File: src/rtl/mux_scan_ctrl.sv
// Scan sequencer for a cascaded 2:1 mux tree: walks the select bus, samples each channel into a shadow and publishes whole frames.
// Optional continuous mode is compiled in with MUX_SCAN_CONT_EN (default build is one-shot).
module mux_scan_ctrl #(
  parameter  int unsigned WIDTH  = 1,
  parameter  int unsigned N_CH   = 4,
  parameter  int unsigned SETTLE = 2,
  localparam int unsigned SEL_W  = (N_CH > 1) ? $clog2(N_CH) : 1
) (
  input  logic                    clk,
  input  logic                    rst_n,
  input  logic                    start,
  input  logic                    abort,
  input  logic [WIDTH-1:0]        mux_y,
  output logic [SEL_W-1:0]        sel,
  output logic                    busy,
  output logic                    done,
  output logic [N_CH*WIDTH-1:0]   frame
);

  localparam int unsigned CNT_W   = (SETTLE > 1) ? $clog2(SETTLE) : 1;
  localparam int unsigned FRAME_W = N_CH * WIDTH;

  typedef enum logic [1:0] {
    S_IDLE = 2'd0,
    S_SCAN = 2'd1,
    S_DONE = 2'd2
  } state_t;

  state_t               r_state, w_state_nxt;
  logic [SEL_W-1:0]     r_sel, w_sel_nxt;
  logic [CNT_W-1:0]     r_cnt, w_cnt_nxt;
  logic                 r_busy, w_busy_nxt;
  logic                 r_done, w_done_nxt;
  logic [FRAME_W-1:0]   r_shadow, w_shadow_nxt;
  logic [FRAME_W-1:0]   r_frame, w_frame_nxt;
  logic                 w_settled;
  logic                 w_last_ch;
  logic                 w_idle_go;
  logic                 w_done_go;
  logic                 r_arm, w_arm_nxt;

  assign w_settled = (r_cnt == CNT_W'(SETTLE - 1));
  assign w_last_ch = (r_sel == SEL_W'(N_CH - 1));

`ifdef MUX_SCAN_CONT_EN
  // Armed out of reset; an abort disarms until the next start.
  assign w_idle_go = start | r_arm;
  assign w_done_go = 1'b1;
`else
  assign w_idle_go = start;
  assign w_done_go = start & ~abort;
`endif

  // State and registered outputs
  always_ff @(posedge clk or negedge rst_n) begin
    if (!rst_n) begin
      r_state  <= S_IDLE;
      r_sel    <= '0;
      r_cnt    <= '0;
      r_busy   <= 1'b0;
      r_done   <= 1'b0;
      r_shadow <= '0;
      r_frame  <= '0;
      r_arm    <= 1'b1;
    end else begin
      r_state  <= w_state_nxt;
      r_sel    <= w_sel_nxt;
      r_cnt    <= w_cnt_nxt;
      r_busy   <= w_busy_nxt;
      r_done   <= w_done_nxt;
      r_shadow <= w_shadow_nxt;
      r_frame  <= w_frame_nxt;
      r_arm    <= w_arm_nxt;
    end
  end

  // Next-state and next-output logic
  always_comb begin
    w_state_nxt  = r_state;
    w_sel_nxt    = r_sel;
    w_cnt_nxt    = r_cnt;
    w_busy_nxt   = r_busy;
    w_done_nxt   = 1'b0;
    w_shadow_nxt = r_shadow;
    w_frame_nxt  = r_frame;
    w_arm_nxt    = r_arm;

    case (r_state)
      S_IDLE: begin
        w_sel_nxt  = '0;
        w_cnt_nxt  = '0;
        w_busy_nxt = 1'b0;
`ifdef MUX_SCAN_CONT_EN
        if (start) begin
          w_arm_nxt = 1'b1;
        end
`endif
        if (w_idle_go) begin
          w_state_nxt = S_SCAN;
          w_busy_nxt  = 1'b1;
        end
      end

      S_SCAN: begin
        if (abort) begin
          w_state_nxt = S_IDLE;
          w_sel_nxt   = '0;
          w_cnt_nxt   = '0;
          w_busy_nxt  = 1'b0;
          w_arm_nxt   = 1'b0;
        end else if (w_settled) begin
          w_cnt_nxt = '0;
          for (int i = 0; i < int'(N_CH); i++) begin
            if (r_sel == SEL_W'(i)) begin
              w_shadow_nxt[i*WIDTH +: WIDTH] = mux_y;
            end
          end
          if (w_last_ch) begin
            // Frame picks up the final sample on the same edge it is taken.
            w_state_nxt = S_DONE;
            w_frame_nxt = w_shadow_nxt;
            w_done_nxt  = 1'b1;
            w_busy_nxt  = 1'b0;
            w_sel_nxt   = '0;
          end else begin
            w_sel_nxt = r_sel + SEL_W'(1);
          end
        end else begin
          w_cnt_nxt = r_cnt + CNT_W'(1);
        end
      end

      S_DONE: begin
        w_sel_nxt = '0;
        w_cnt_nxt = '0;
        if (w_done_go) begin
          w_state_nxt = S_SCAN;
          w_busy_nxt  = 1'b1;
        end else begin
          w_state_nxt = S_IDLE;
          w_busy_nxt  = 1'b0;
        end
      end

      default: begin
        w_state_nxt = S_IDLE;
        w_sel_nxt   = '0;
        w_cnt_nxt   = '0;
        w_busy_nxt  = 1'b0;
      end
    endcase
  end

  assign sel   = r_sel;
  assign busy  = r_busy;
  assign done  = r_done;
  assign frame = r_frame;

endmodule
File: config.mk
export PLATFORM = asap7
export DESIGN_NAME = mux_scan_ctrl
export DESIGN_NICKNAME = d
export VERILOG_FILES = /design/src/rtl/mux_scan_ctrl.sv
export SDC_FILE = /design/constraint.sdc
export NUM_CORES = 1
export LEC_CHECK = 0
export BUFFER_PORTS_ARGS = -buffer_cell BUFx2_ASAP7_75t_R
export CAP_MARGIN = 30
export CORE_AREA = 1 1 5.1 5.3
export CORNER = WC
export CTS_BUF_LIST = BUFx4_ASAP7_75t_R BUFx8_ASAP7_75t_R
export CTS_CLUSTER_DIAMETER = 40
export CTS_CLUSTER_SIZE = 24
export DETAILED_ROUTE_END_ITERATION = 16
export DIE_AREA = 0 0 6.1 6.3
export PLACE_DENSITY = 0.76
export SLEW_MARGIN = 20
export SYNTH_ARGS = -nofsm -noshare
export SYNTH_HDL_FRONTEND = slang
export SYNTH_SLANG_ARGS = --single-unit
File: constraint.sdc
# times in ps, capacitances in fF
create_clock -name clk -period 393 [get_ports clk]
set_input_delay 19.65 -clock clk [delete_from_list [all_inputs] [get_ports clk]]
set_output_delay 19.65 -clock clk [all_outputs]
set_load 1 [all_outputs]
==> metrics.md, run 1 <==
| Metric | Value |
|---|---|
| Status | finished with violations |
| Failing checks | hold timing |
| Clock buffer depth | 2 |
| # rows | 15 |
| M3 WL | 74 µm |
| Final design area excluding fillers | 12.0 µm² |
| Chip Height | 6.30 µm |
| Pre-antenna DRT Iters | 1 |
| Crit path kind | flip-flop to flip-flop |
| Port Buffers | 12 |
| Unique masters post-synth | 17 |
| Final min period | 330 ps |
| R2R depth | 4 |
| CP startpoint kind | flip-flop |
| CTS root buf | BUFx4 |
| Latest clock arrival within the worst-skew pair | 69 ps |
| IO Count | 13 |
| Antenna cells | 0 |
| HPWL Detailed | 112 µm |
| CP endpoint kind | flip-flop |
| Area of the multi-input gates | 2.90 µm² |
| Pwr dens | 5270 nW/µm² |
| Slew Limit Headroom | 70.3% |
| Post-Syn Area | 8.89 µm² |
| Final hold vios | 6 |
| Arrival time at the worst endpoint | 372 ps |
| Worst Hold Class | primary input to asynchronous set/reset pin |
| Mean Syn Cell Area | 0.153 µm² |
| Count of pins over their slew limit | 0 |
| Peak VDD IR | 1.96 mV |
| CTS tree | built |
| Nets | 100 |
| RSZ-0062 raised after global routing | no |
| Leak | 108 nW |
| Final period util | 84.0% |
| # DRC | 0 |
| Final worst setup slack | 62.9 ps |
| Drt first-iter violations | 0 |
| # Post-CTS Setup Buffers | 0 |
| GRT overflow | 0 |
| Fill cells | 104 |
| CP required | 434 ps |
| Vias in the first global route | 573 |
| Global-route wire length before repair | 238 µm |
| Vias/cell | 4.96 |
| Die W | 6.10 µm |
| M2 Wirelength | 49 µm |
| Minimum hold slack | -1.75 ps |
| FF+latch area | 5.31 µm² |
| R2R Path End | frame[1] |
| CP max FO | 7 |
| Final setup violating endpoints | 0 |
| Vias post-DR | 610 |
| Final antenna-violating net count | 0 |
| Placement Setup Slack | 65.8 ps |
| M4 Routed Length | 14 µm |
| Setup TNS | 0 ps |
| Layout area overhead | 35.2% |
| Worst R2R Setup Slack | 63 ps |
| Largest net degree at the start of global routing | 15 |
| Register area share after synthesis | 59.7% |
| Area after DPL | 11.5 µm² |
| Core Footprint | 16.4 µm² |
| Total number of yosys warnings | 1 |
| Worst-margin pin slew | 95.0 ps |
| Full die area | 38.4 µm² |
| Clock Sinks | 14 |
| Routed WL per cell | 1.18 µm |
| Max Freq | 3030 MHz |
| Gp weighted congestion | 0.507 |
| CTS resizes | 0 |
| Reg clk slew, reported paths | 26 ps |
| Total track usage | 5.09% |
| Fraction of layout cells with a size suffix above 1 | 33.3% |
| Clock buffer count from CTS | 3 |
| Final wirelength | 145 µm |
| Register bit total from synthesis | 14 |
| Initial cell density of the core | 54.2% |
| Gate Count Post-Synth | 58 |
| Max Cap Viol | 0 |
| R2R Path Start | r_cnt |
| Htree depth | 1 |
| Post-Route Skew | 2.86 ps |
-- synthesized netlist by cell type, drive strengths merged --
library cell	n	share of area (%)
AND4	2	2.3
NAND2	3	3.0
NOR2	7	6.9
AND3	3	3.0
OR3	1	0.98
OR2	1	0.98
AO21	4	3.9
TIEHI	1	0.49
XOR2	1	1.8
OA211	1	1.3
OR4	1	1.3
OA21	4	4.6
AND5	1	1.3
DFFASRHQN	14	60
AOI21	1	1.3
INV	13	7.2
-- flip-flops by register name, summed over array words and instances (netlist names) --
| name | cells |
|---|---|
| r_state | 2 |
| busy | 1 |
| r_cnt | 1 |
| sel | 2 |
| r_shadow | 3 |
| done | 1 |
| frame | 4 |
-- critical path, cell delays in order (launching register included) --
cell,delay [ps]
DFFASRHQNx1,98
OR3x1,54
OR4x2,93
INVx6,23
OA21x2,34
-- repair_timing --
action                                  in CTS  in global routing
hold endpoints to repair                    18                  0
endpoints found under the setup margin       0                  0
hold buffers                                 3                  0
-- layout make-up --
cell class,count,share of cell area (%)
clock buffers,3,2.55
inverters,13,5.33
multi-input cells,30,24.1
flip-flops and latches,14,44.1
well taps,30,7.27
tie cells,14,5.09
repair buffers,19,11.5
-- metal layers --
layer | share of wire, % | GRT usage, % | vias to the layer above
M6 | 0 | 0 | 0
M1 | - | - | 240
M7 | 0 | 0 | -
M4 | 9.7 | 2.29 | 11
M3 | 51 | 9.85 | 36
M5 | 4.8 | 2.94 | 0
M2 | 34 | 10.0 | 323
-- where the power goes --
part           internal (W)  switching (W)   total, W
combinational    0.00000594     0.00000551  0.0000115
clock             0.0000107     0.00000968  0.0000204
sequential        0.0000291     0.00000230  0.0000315
total             0.0000458      0.0000175  0.0000634
-- cells by family (layout without fill, tap and decap cells) --
group	count (synthesis)	in the layout	synth area share, %
flip-flops	14	14	59.7
buffers and inverters	13	35	7.21
AND/OR/NAND/NOR	19	19	19.7
other	1	14	0.492
XOR/XNOR	1	1	1.80
AO/OA/AOI/OAI	10	10	11.1
-- placed cells by master, fill, tap and decap left out, types with 2 or more instances in the layout --
cell          n
AO21x1        4
INVx1        12
AND4x1        2
OA21x2        4
NAND2x1       3
AND3x1        3
BUFx2        19
DFFASRHQNx1  14
TIEHIx1      14
NOR2x1        7
BUFx4         3
-- metrics by stage --
step / hold slack, ps / cells / utilization (%) / total power [W]
2_1_floorplan: -8.60 / 71 / - / 0.0000394
5_1_grt: 3.82 / 123 / 73.3 / 0.0000651
3_5_place_dp: 35.8 / 117 / 70.1 / 0.0000430
3_3_place_gp: 36.0 / 117 / 70.1 / 0.0000429
4_1_cts: 0.275 / 123 / 73.3 / 0.0000634
6_report: -1.75 / 123 / 73.3 / 0.0000634
-- how the worst max path moves through the flow --
stage          cells past startpoint        to  startpoint  slack [ps]
2_1_floorplan                      4  frame[0]       r_cnt          40
3_3_place_gp                       4  frame[0]       r_cnt          68
3_5_place_dp                       4  frame[1]       r_cnt          66
4_1_cts                            4  frame[1]       r_cnt          63
5_1_grt                            4  frame[1]       r_cnt          57
6_report                           4  frame[1]       r_cnt          63
(Power assumes the default switching activity.)
==> run 2: changes to the inputs <==
- CORE_AREA: 1 1 5.1 5.3 -> default
- CORE_UTILIZATION: default -> 50
- DIE_AREA: 0 0 6.1 6.3 -> default
- PLACE_DENSITY: 0.76 -> 0.74
- clock period: 393 -> 280 ps (I/O delays scaled with it)
==> metrics.md, run 2 (synthesized netlist as in run 1, its figures left out) <==
| Metric | Value |
|---|---|
| IO Count | 13 (unchanged) |
| Grt peak-use layer | M3 |
| GRT overflow | 0 (unchanged) |
| CP required | 322 ps (-112 ps) |
| Fraction of layout cells with a size suffix above 1 | 39.0% (+5.7 points) |
| Final antenna-violating net count | 0 (unchanged) |
| CP max FO | 3 (-4) |
| Part of the power in combinational logic | 19.6% (+1.4 points) |
| Chip Height | 6.22 µm (-1.3%) |
| CTS tree | built |
| Placement Setup Slack | -40.1 ps (-106 ps) |
| Final min period | 314 ps (-15.6 ps) |
| Final hold vios | 0 (-6) |
| Max Cap Viol | 0 (unchanged) |
| Pre-antenna DRT Iters | 2 (+1) |
| Part of the power in the clock network | 31.3% (-0.9 points) |
| Htree depth | 1 (unchanged) |
| Area after DPL | 11.7 µm² (+2.0%) |
| Internal power | 0.0000654 W (+43%) |
| Die W | 6.22 µm (+1.9%) |
| Crit path kind | flip-flop to flip-flop |
| Failing checks | setup timing |
| Nets | 107 (+7.0%) |
| Commonest non-fill, non-tap cell in the layout | BUFx2 |
| Post-Route Skew | 2.74 ps (-0.123 ps) |
| Worst Hold Class | primary input to flip-flop |
| Peak VDD IR | 2.41 mV (+23%) |
| Vias in the first global route | 616 (+7.5%) |
| Vias/cell | 5.00 (+0.82%) |
| Vias post-DR | 650 (+6.6%) |
| Cell count after placement | 120 (+2.6%) |
| Hold depth | 4 |
| Worst-margin pin slew | 89.6 ps (-5.37 ps) |
| GR Layer Usage M3 | 10.8% (+0.95 points) |
| Port Buffers | 12 (unchanged) |
| Largest net degree at the start of global routing | 15 (unchanged) |
| Drt first-iter violations | 13 (+13) |
| R2R depth | 4 (unchanged) |
| Full die area | 38.7 µm² (+0.58%) |
| Final setup violating endpoints | 9 (+9) |
| Latest clock arrival within the worst-skew pair | 69 ps (about the same) |
| Power after layout | 0.0000900 W (+42%) |
| M4 Routed Length | 16 µm (+14%) |
| Minimum hold slack | 6.93 ps (+8.68 ps) |
| Core Footprint | 16.8 µm² (+2.7%) |
| P_sw | 0.0000244 W (+40%) |
| Total track usage | 5.34% (+0.25 points) |
| Final period util | 112% (+28 points) |
| Final design area excluding fillers | 12.6 µm² (+5.0%) |
| Arrival time at the worst endpoint | 357 ps (-15 ps) |
| # DRC | 0 (unchanged) |
| Layout area overhead | 42.0% |
| Reg power frac | 49.1% (-0.5 points) |
| M2 Wirelength | 54 µm (+10%) |
| Reg clk slew, reported paths | 25 ps (about the same) |
| Max reg flops | 4 (unchanged) |
| M4 Use GR | 2.20% (-0.092 points) |
| M3 WL | 73 µm (-1.4%) |
| Global-route wire length before repair | 239 µm (+0.42%) |
| Leak | 120 nW (+11%) |
| CP endpoint kind | flip-flop |
| Final worst setup slack | -34.5 ps (-97.4 ps) |
| Clock Sinks | 14 (unchanged) |
| Slew Limit Headroom | 72.0% (+1.7 points) |
| Sw Ratio | 27.2% (-0.43 points) |
| HPWL Detailed | 115 µm (+2.8%) |
| Antenna cells | 0 (unchanged) |
| # rows | 15 (unchanged) |
| Final wirelength | 153 µm (+5.5%) |
| CP startpoint kind | flip-flop |
| Max Freq | 3180 MHz (+5.0%) |
| Pwr dens | 7120 nW/µm² (+35%) |
| CTS root buf | BUFx4 |
| Status | finished with violations |
| Gp weighted congestion | 0.504 (-0.69%) |
| Most frequent cells in the layout | 24 x BUFx2, 14 x DFFASRHQNx1, 14 x TIEHIx1 |
| Routed WL per cell | 1.18 µm (-0.16%) |
| Clock buffer depth | 2 (unchanged) |
| Initial cell density of the core | 52.8% (-1.4 points) |
| M2 Use GR | 10.1% (+0.086 points) |
| Count of pins over their slew limit | 0 (unchanged) |
| RSZ-0062 raised after global routing | yes |
| Fin cells | 130 (+5.7%) |
| Clock buffer count from CTS | 3 (unchanged) |
[run 2: cell types whose count changed in the layout (fill, tap and decap cells not counted)]
cell	previous run	this run
BUFx2	19	24
NOR2x1	7	6
NOR2x2	0	1
BUFx3	0	2
[run 2: critical path, stage by stage (launching register included)]
cell and delay [ps]:
DFFASRHQNx1 95, OR3x1 54, OR4x2 79, BUFx3 41
AOI21x1 17
[run 2: path summary, 6_finish.rpt]
check | from | end | slack [ps]
min in group asynchronous | rst_n | r_state[1] | 16
worst min register to register | frame[3] | frame[3] | 87
worst max-delay path | r_cnt | frame[3] | -34
max in group asynchronous | rst_n | r_shadow[0] | 236
worst min-delay path | mux_y | frame[3] | 7
worst max register to register | r_cnt | frame[3] | -34
[run 2: final cells by class]
type / count / area, µm²
multi-input combinational: 30 / 2.96
sequential: 14 / 5.31
inverter: 13 / 0.642
clock buffer: 3 / 0.306
tie: 14 / 0.612
fill: 82 / 4.21
tap: 30 / 0.875
timing repair buffer: 26 / 1.92
[run 2: repair_timing]
action                     in CTS  in global routing
hold endpoints to repair       19                  0
setup buffers                   1                  1
pin swaps                       1                  1
resized for setup               0                  2
setup endpoints to repair       8                  9
hold buffers                    5                  0
[run 2: stage by stage]
stage / utilization [%] / TNS (ps)
6_report: 75.0 / -240
5_1_grt: 75.0 / -282
4_1_cts: 74.1 / -166
3_5_place_dp: 69.7 / -188
3_3_place_gp: 69.7 / -154
2_1_floorplan: - / -341
[run 2: metal layers]
metal / part of all wire, % / vias to the layer above
M7: 0 / -
M6: 0 / 0
M5: 5.9 / 0
M4: 10 / 11
M3: 48 / 46
M2: 35 / 339
M1: - / 254
[run 2: power groups by stage]
stage / clock network [W] / registers (W) / logic (W)
global placement: 0 / 0.0000447 / 0.0000157
floorplan: 0 / 0.0000451 / 0.0000102
finish: 0.0000281 / 0.0000442 / 0.0000176
CTS: 0.0000285 / 0.0000441 / 0.0000169
detailed placement: 0 / 0.0000449 / 0.0000160
global route: 0.0000291 / 0.0000444 / 0.0000184
==> run 3: changes to the inputs <==
==> constraint.sdc (replaced) <==
# times in ps, capacitances in fF
create_clock -name clk -period 280 [get_ports clk]
set_input_delay 70 -clock clk [delete_from_list [all_inputs] [get_ports clk]]
set_output_delay 70 -clock clk [all_outputs]
set_load 1 [all_outputs]
==> metrics.md, run 3 (synthesized netlist as in run 1, its figures left out) <==
| Metric | Value |
|---|---|
| Nets | 112 (+4.7%) |
| Layout area overhead | 50.3% |
| Vias/cell | 5.11 (+2.2%) |
| Final antenna-violating net count | 0 (unchanged) |
| Final min period | 314 ps (-0.677 ps) |
| Top sig layer | M5 |
| Count of pins over their slew limit | 0 (unchanged) |
| M3 WL | 81 µm (+11%) |
| Power after layout | 0.0000922 W (+2.5%) |
| Final wirelength | 169 µm (+10%) |
| CP max FO | 7 (+4) |
| Gp weighted congestion | 0.504 (unchanged) |
| RSZ-0062 raised after global routing | yes |
| Full die area | 38.7 µm² (unchanged) |
| Cts hold-fix bufs | 0 (-5) |
| Port Buffers | 12 (unchanged) |
| Final worst setup slack | -33.8 ps (+0.677 ps) |
| Antenna cells | 0 (unchanged) |
| Peak VDD IR | 2.29 mV (-5.2%) |
| Crit path kind | flip-flop to flip-flop |
| Slew Limit Headroom | 71.6% (-0.38 points) |
| Clock buffer count from CTS | 3 (unchanged) |
| Chip Height | 6.22 µm (unchanged) |
| Final period util | 112% (-0.24 points) |
| # rows | 15 (unchanged) |
| Arrival time at the worst endpoint | 354 ps (-2 ps) |
| Global-route wire length before repair | 245 µm (+2.5%) |
| Clock buffer depth | 2 (unchanged) |
| Leak | 146 nW (+21%) |
| HPWL Detailed | 115 µm (unchanged) |
| IO Count | 13 (unchanged) |
| M2 Wirelength | 62 µm (+15%) |
| Post-Route Skew | 3.01 ps (+0.274 ps) |
| CP required | 321 ps (-2 ps) |
| Final setup violating endpoints | 14 (+5) |
| Max Cap Viol | 0 (unchanged) |
| Core Footprint | 16.8 µm² (unchanged) |
| GRT overflow | 0 (unchanged) |
| Area after DPL | 11.7 µm² (unchanged) |
| Latest clock arrival within the worst-skew pair | 69 ps (about the same) |
| Commonest non-fill, non-tap cell in the layout | BUFx2 |
| Clock Sinks | 14 (unchanged) |
| Fraction of layout cells with a size suffix above 1 | 43.8% (+4.8 points) |
| Die W | 6.22 µm (unchanged) |
| Max reg flops | 4 (unchanged) |
| Pwr dens | 6900 nW/µm² (-3.2%) |
| Htree depth | 1 (unchanged) |
| Pre-antenna DRT Iters | 2 (unchanged) |
| Status | finished with violations |
| Total track usage | 5.42% (+0.078 points) |
| Final hold vios | 0 (unchanged) |
| Final design area excluding fillers | 13.4 µm² (+5.9%) |
| Reg clk slew, reported paths | 26 ps (about the same) |
| CTS root buf | BUFx4 |
| Routed WL per cell | 1.25 µm (+6.4%) |
| Failing checks | setup timing |
| Drt first-iter violations | 13 (unchanged) |
| Final Core Density | 79.4% (+4.4 points) |
| CP endpoint kind | flip-flop |
| # DRC | 0 (unchanged) |
| Vias in the first global route | 608 (-1.3%) |
| Initial cell density of the core | 52.8% (unchanged) |
| CP startpoint kind | flip-flop |
| Vias post-DR | 690 (+6.2%) |
| Worst-margin pin slew | 90.8 ps (+1.22 ps) |
| Worst Hold Class | primary input to asynchronous set/reset pin |
| Cell count after placement | 120 (unchanged) |
| CTS tree | built |
| Most frequent cells in the layout | 17 x BUFx2, 14 x DFFASRHQNx1, 14 x TIEHIx1 |
| Largest net degree at the start of global routing | 15 (unchanged) |
| Max Freq | 3190 MHz (+0.22%) |
| Fin cells | 135 (+3.8%) |
| M4 Routed Length | 17 µm (+6.3%) |
run 3: layout make-up:
cell class / count / area [µm²]
Clock buffer: 3 / 0.306
Fill cell: 83 / 3.47
Inverter: 13 / 0.671
Multi-Input combinational cell: 30 / 2.96
Sequential cell: 14 / 5.31
Tap cell: 30 / 0.875
Tie cell: 14 / 0.612
Timing Repair Buffer: 31 / 2.64
run 3: power by group:
group          leakage [nW]  switching (W)  internal [W]
combinational           108     0.00000873     0.0000109
sequential             32.8     0.00000314     0.0000409
clock                  4.95      0.0000133     0.0000151
run 3: path summary, 6_finish.rpt:
| path | from | to | slack, ps | depth (start not counted) |
|---|---|---|---|---|
| hold / removal | rst_n | r_state[1] | 4 | 1 |
| setup / recovery | sel[0] | frame[0] | -34 | 4 |
| min in group clk | mux_y | frame[3] | 36 | 3 |
| setup reg to reg | sel[0] | frame[0] | -34 | 4 |
| hold reg to reg | r_shadow[1] | frame[1] | 106 | 2 |
| max in group asynchronous | rst_n | r_shadow[1] | 250 | 1 |
run 3: metal layers:
| layer | vias to the layer above | GRT usage (%) |
|---|---|---|
| M7 | - | 0 |
| M3 | 45 | 10.4 |
| M2 | 370 | 11.1 |
| M1 | 264 | - |
| M6 | 0 | 0 |
| M4 | 11 | 2.20 |
| M5 | 0 | 2.97 |
run 3: metrics by stage:
stage | setup WS, ps | hold WS, ps | setup TNS [ps]
after global routing | -39.6 | 7.59 | -367
after detailed placement | -40.1 | 85.7 | -188
after global placement | -35.3 | 85.4 | -154
after floorplan | -71.8 | 41.8 | -341
final | -33.8 | 4.49 | -288
after CTS | -32.4 | 5.43 | -264
run 3: repair_timing:
item,in CTS,in global routing
setup buffers,6,6
gates resized for setup,12,8
setup endpoints to repair,14,17
pin swaps,5,2
cloned,0,0
run 3: critical path, stage by stage, from the launching register on:
cell,delay (ps)
DFFASRHQNx1,96
OR3x1,53
OR4x2,79
INVx6,22
OA21x2,33
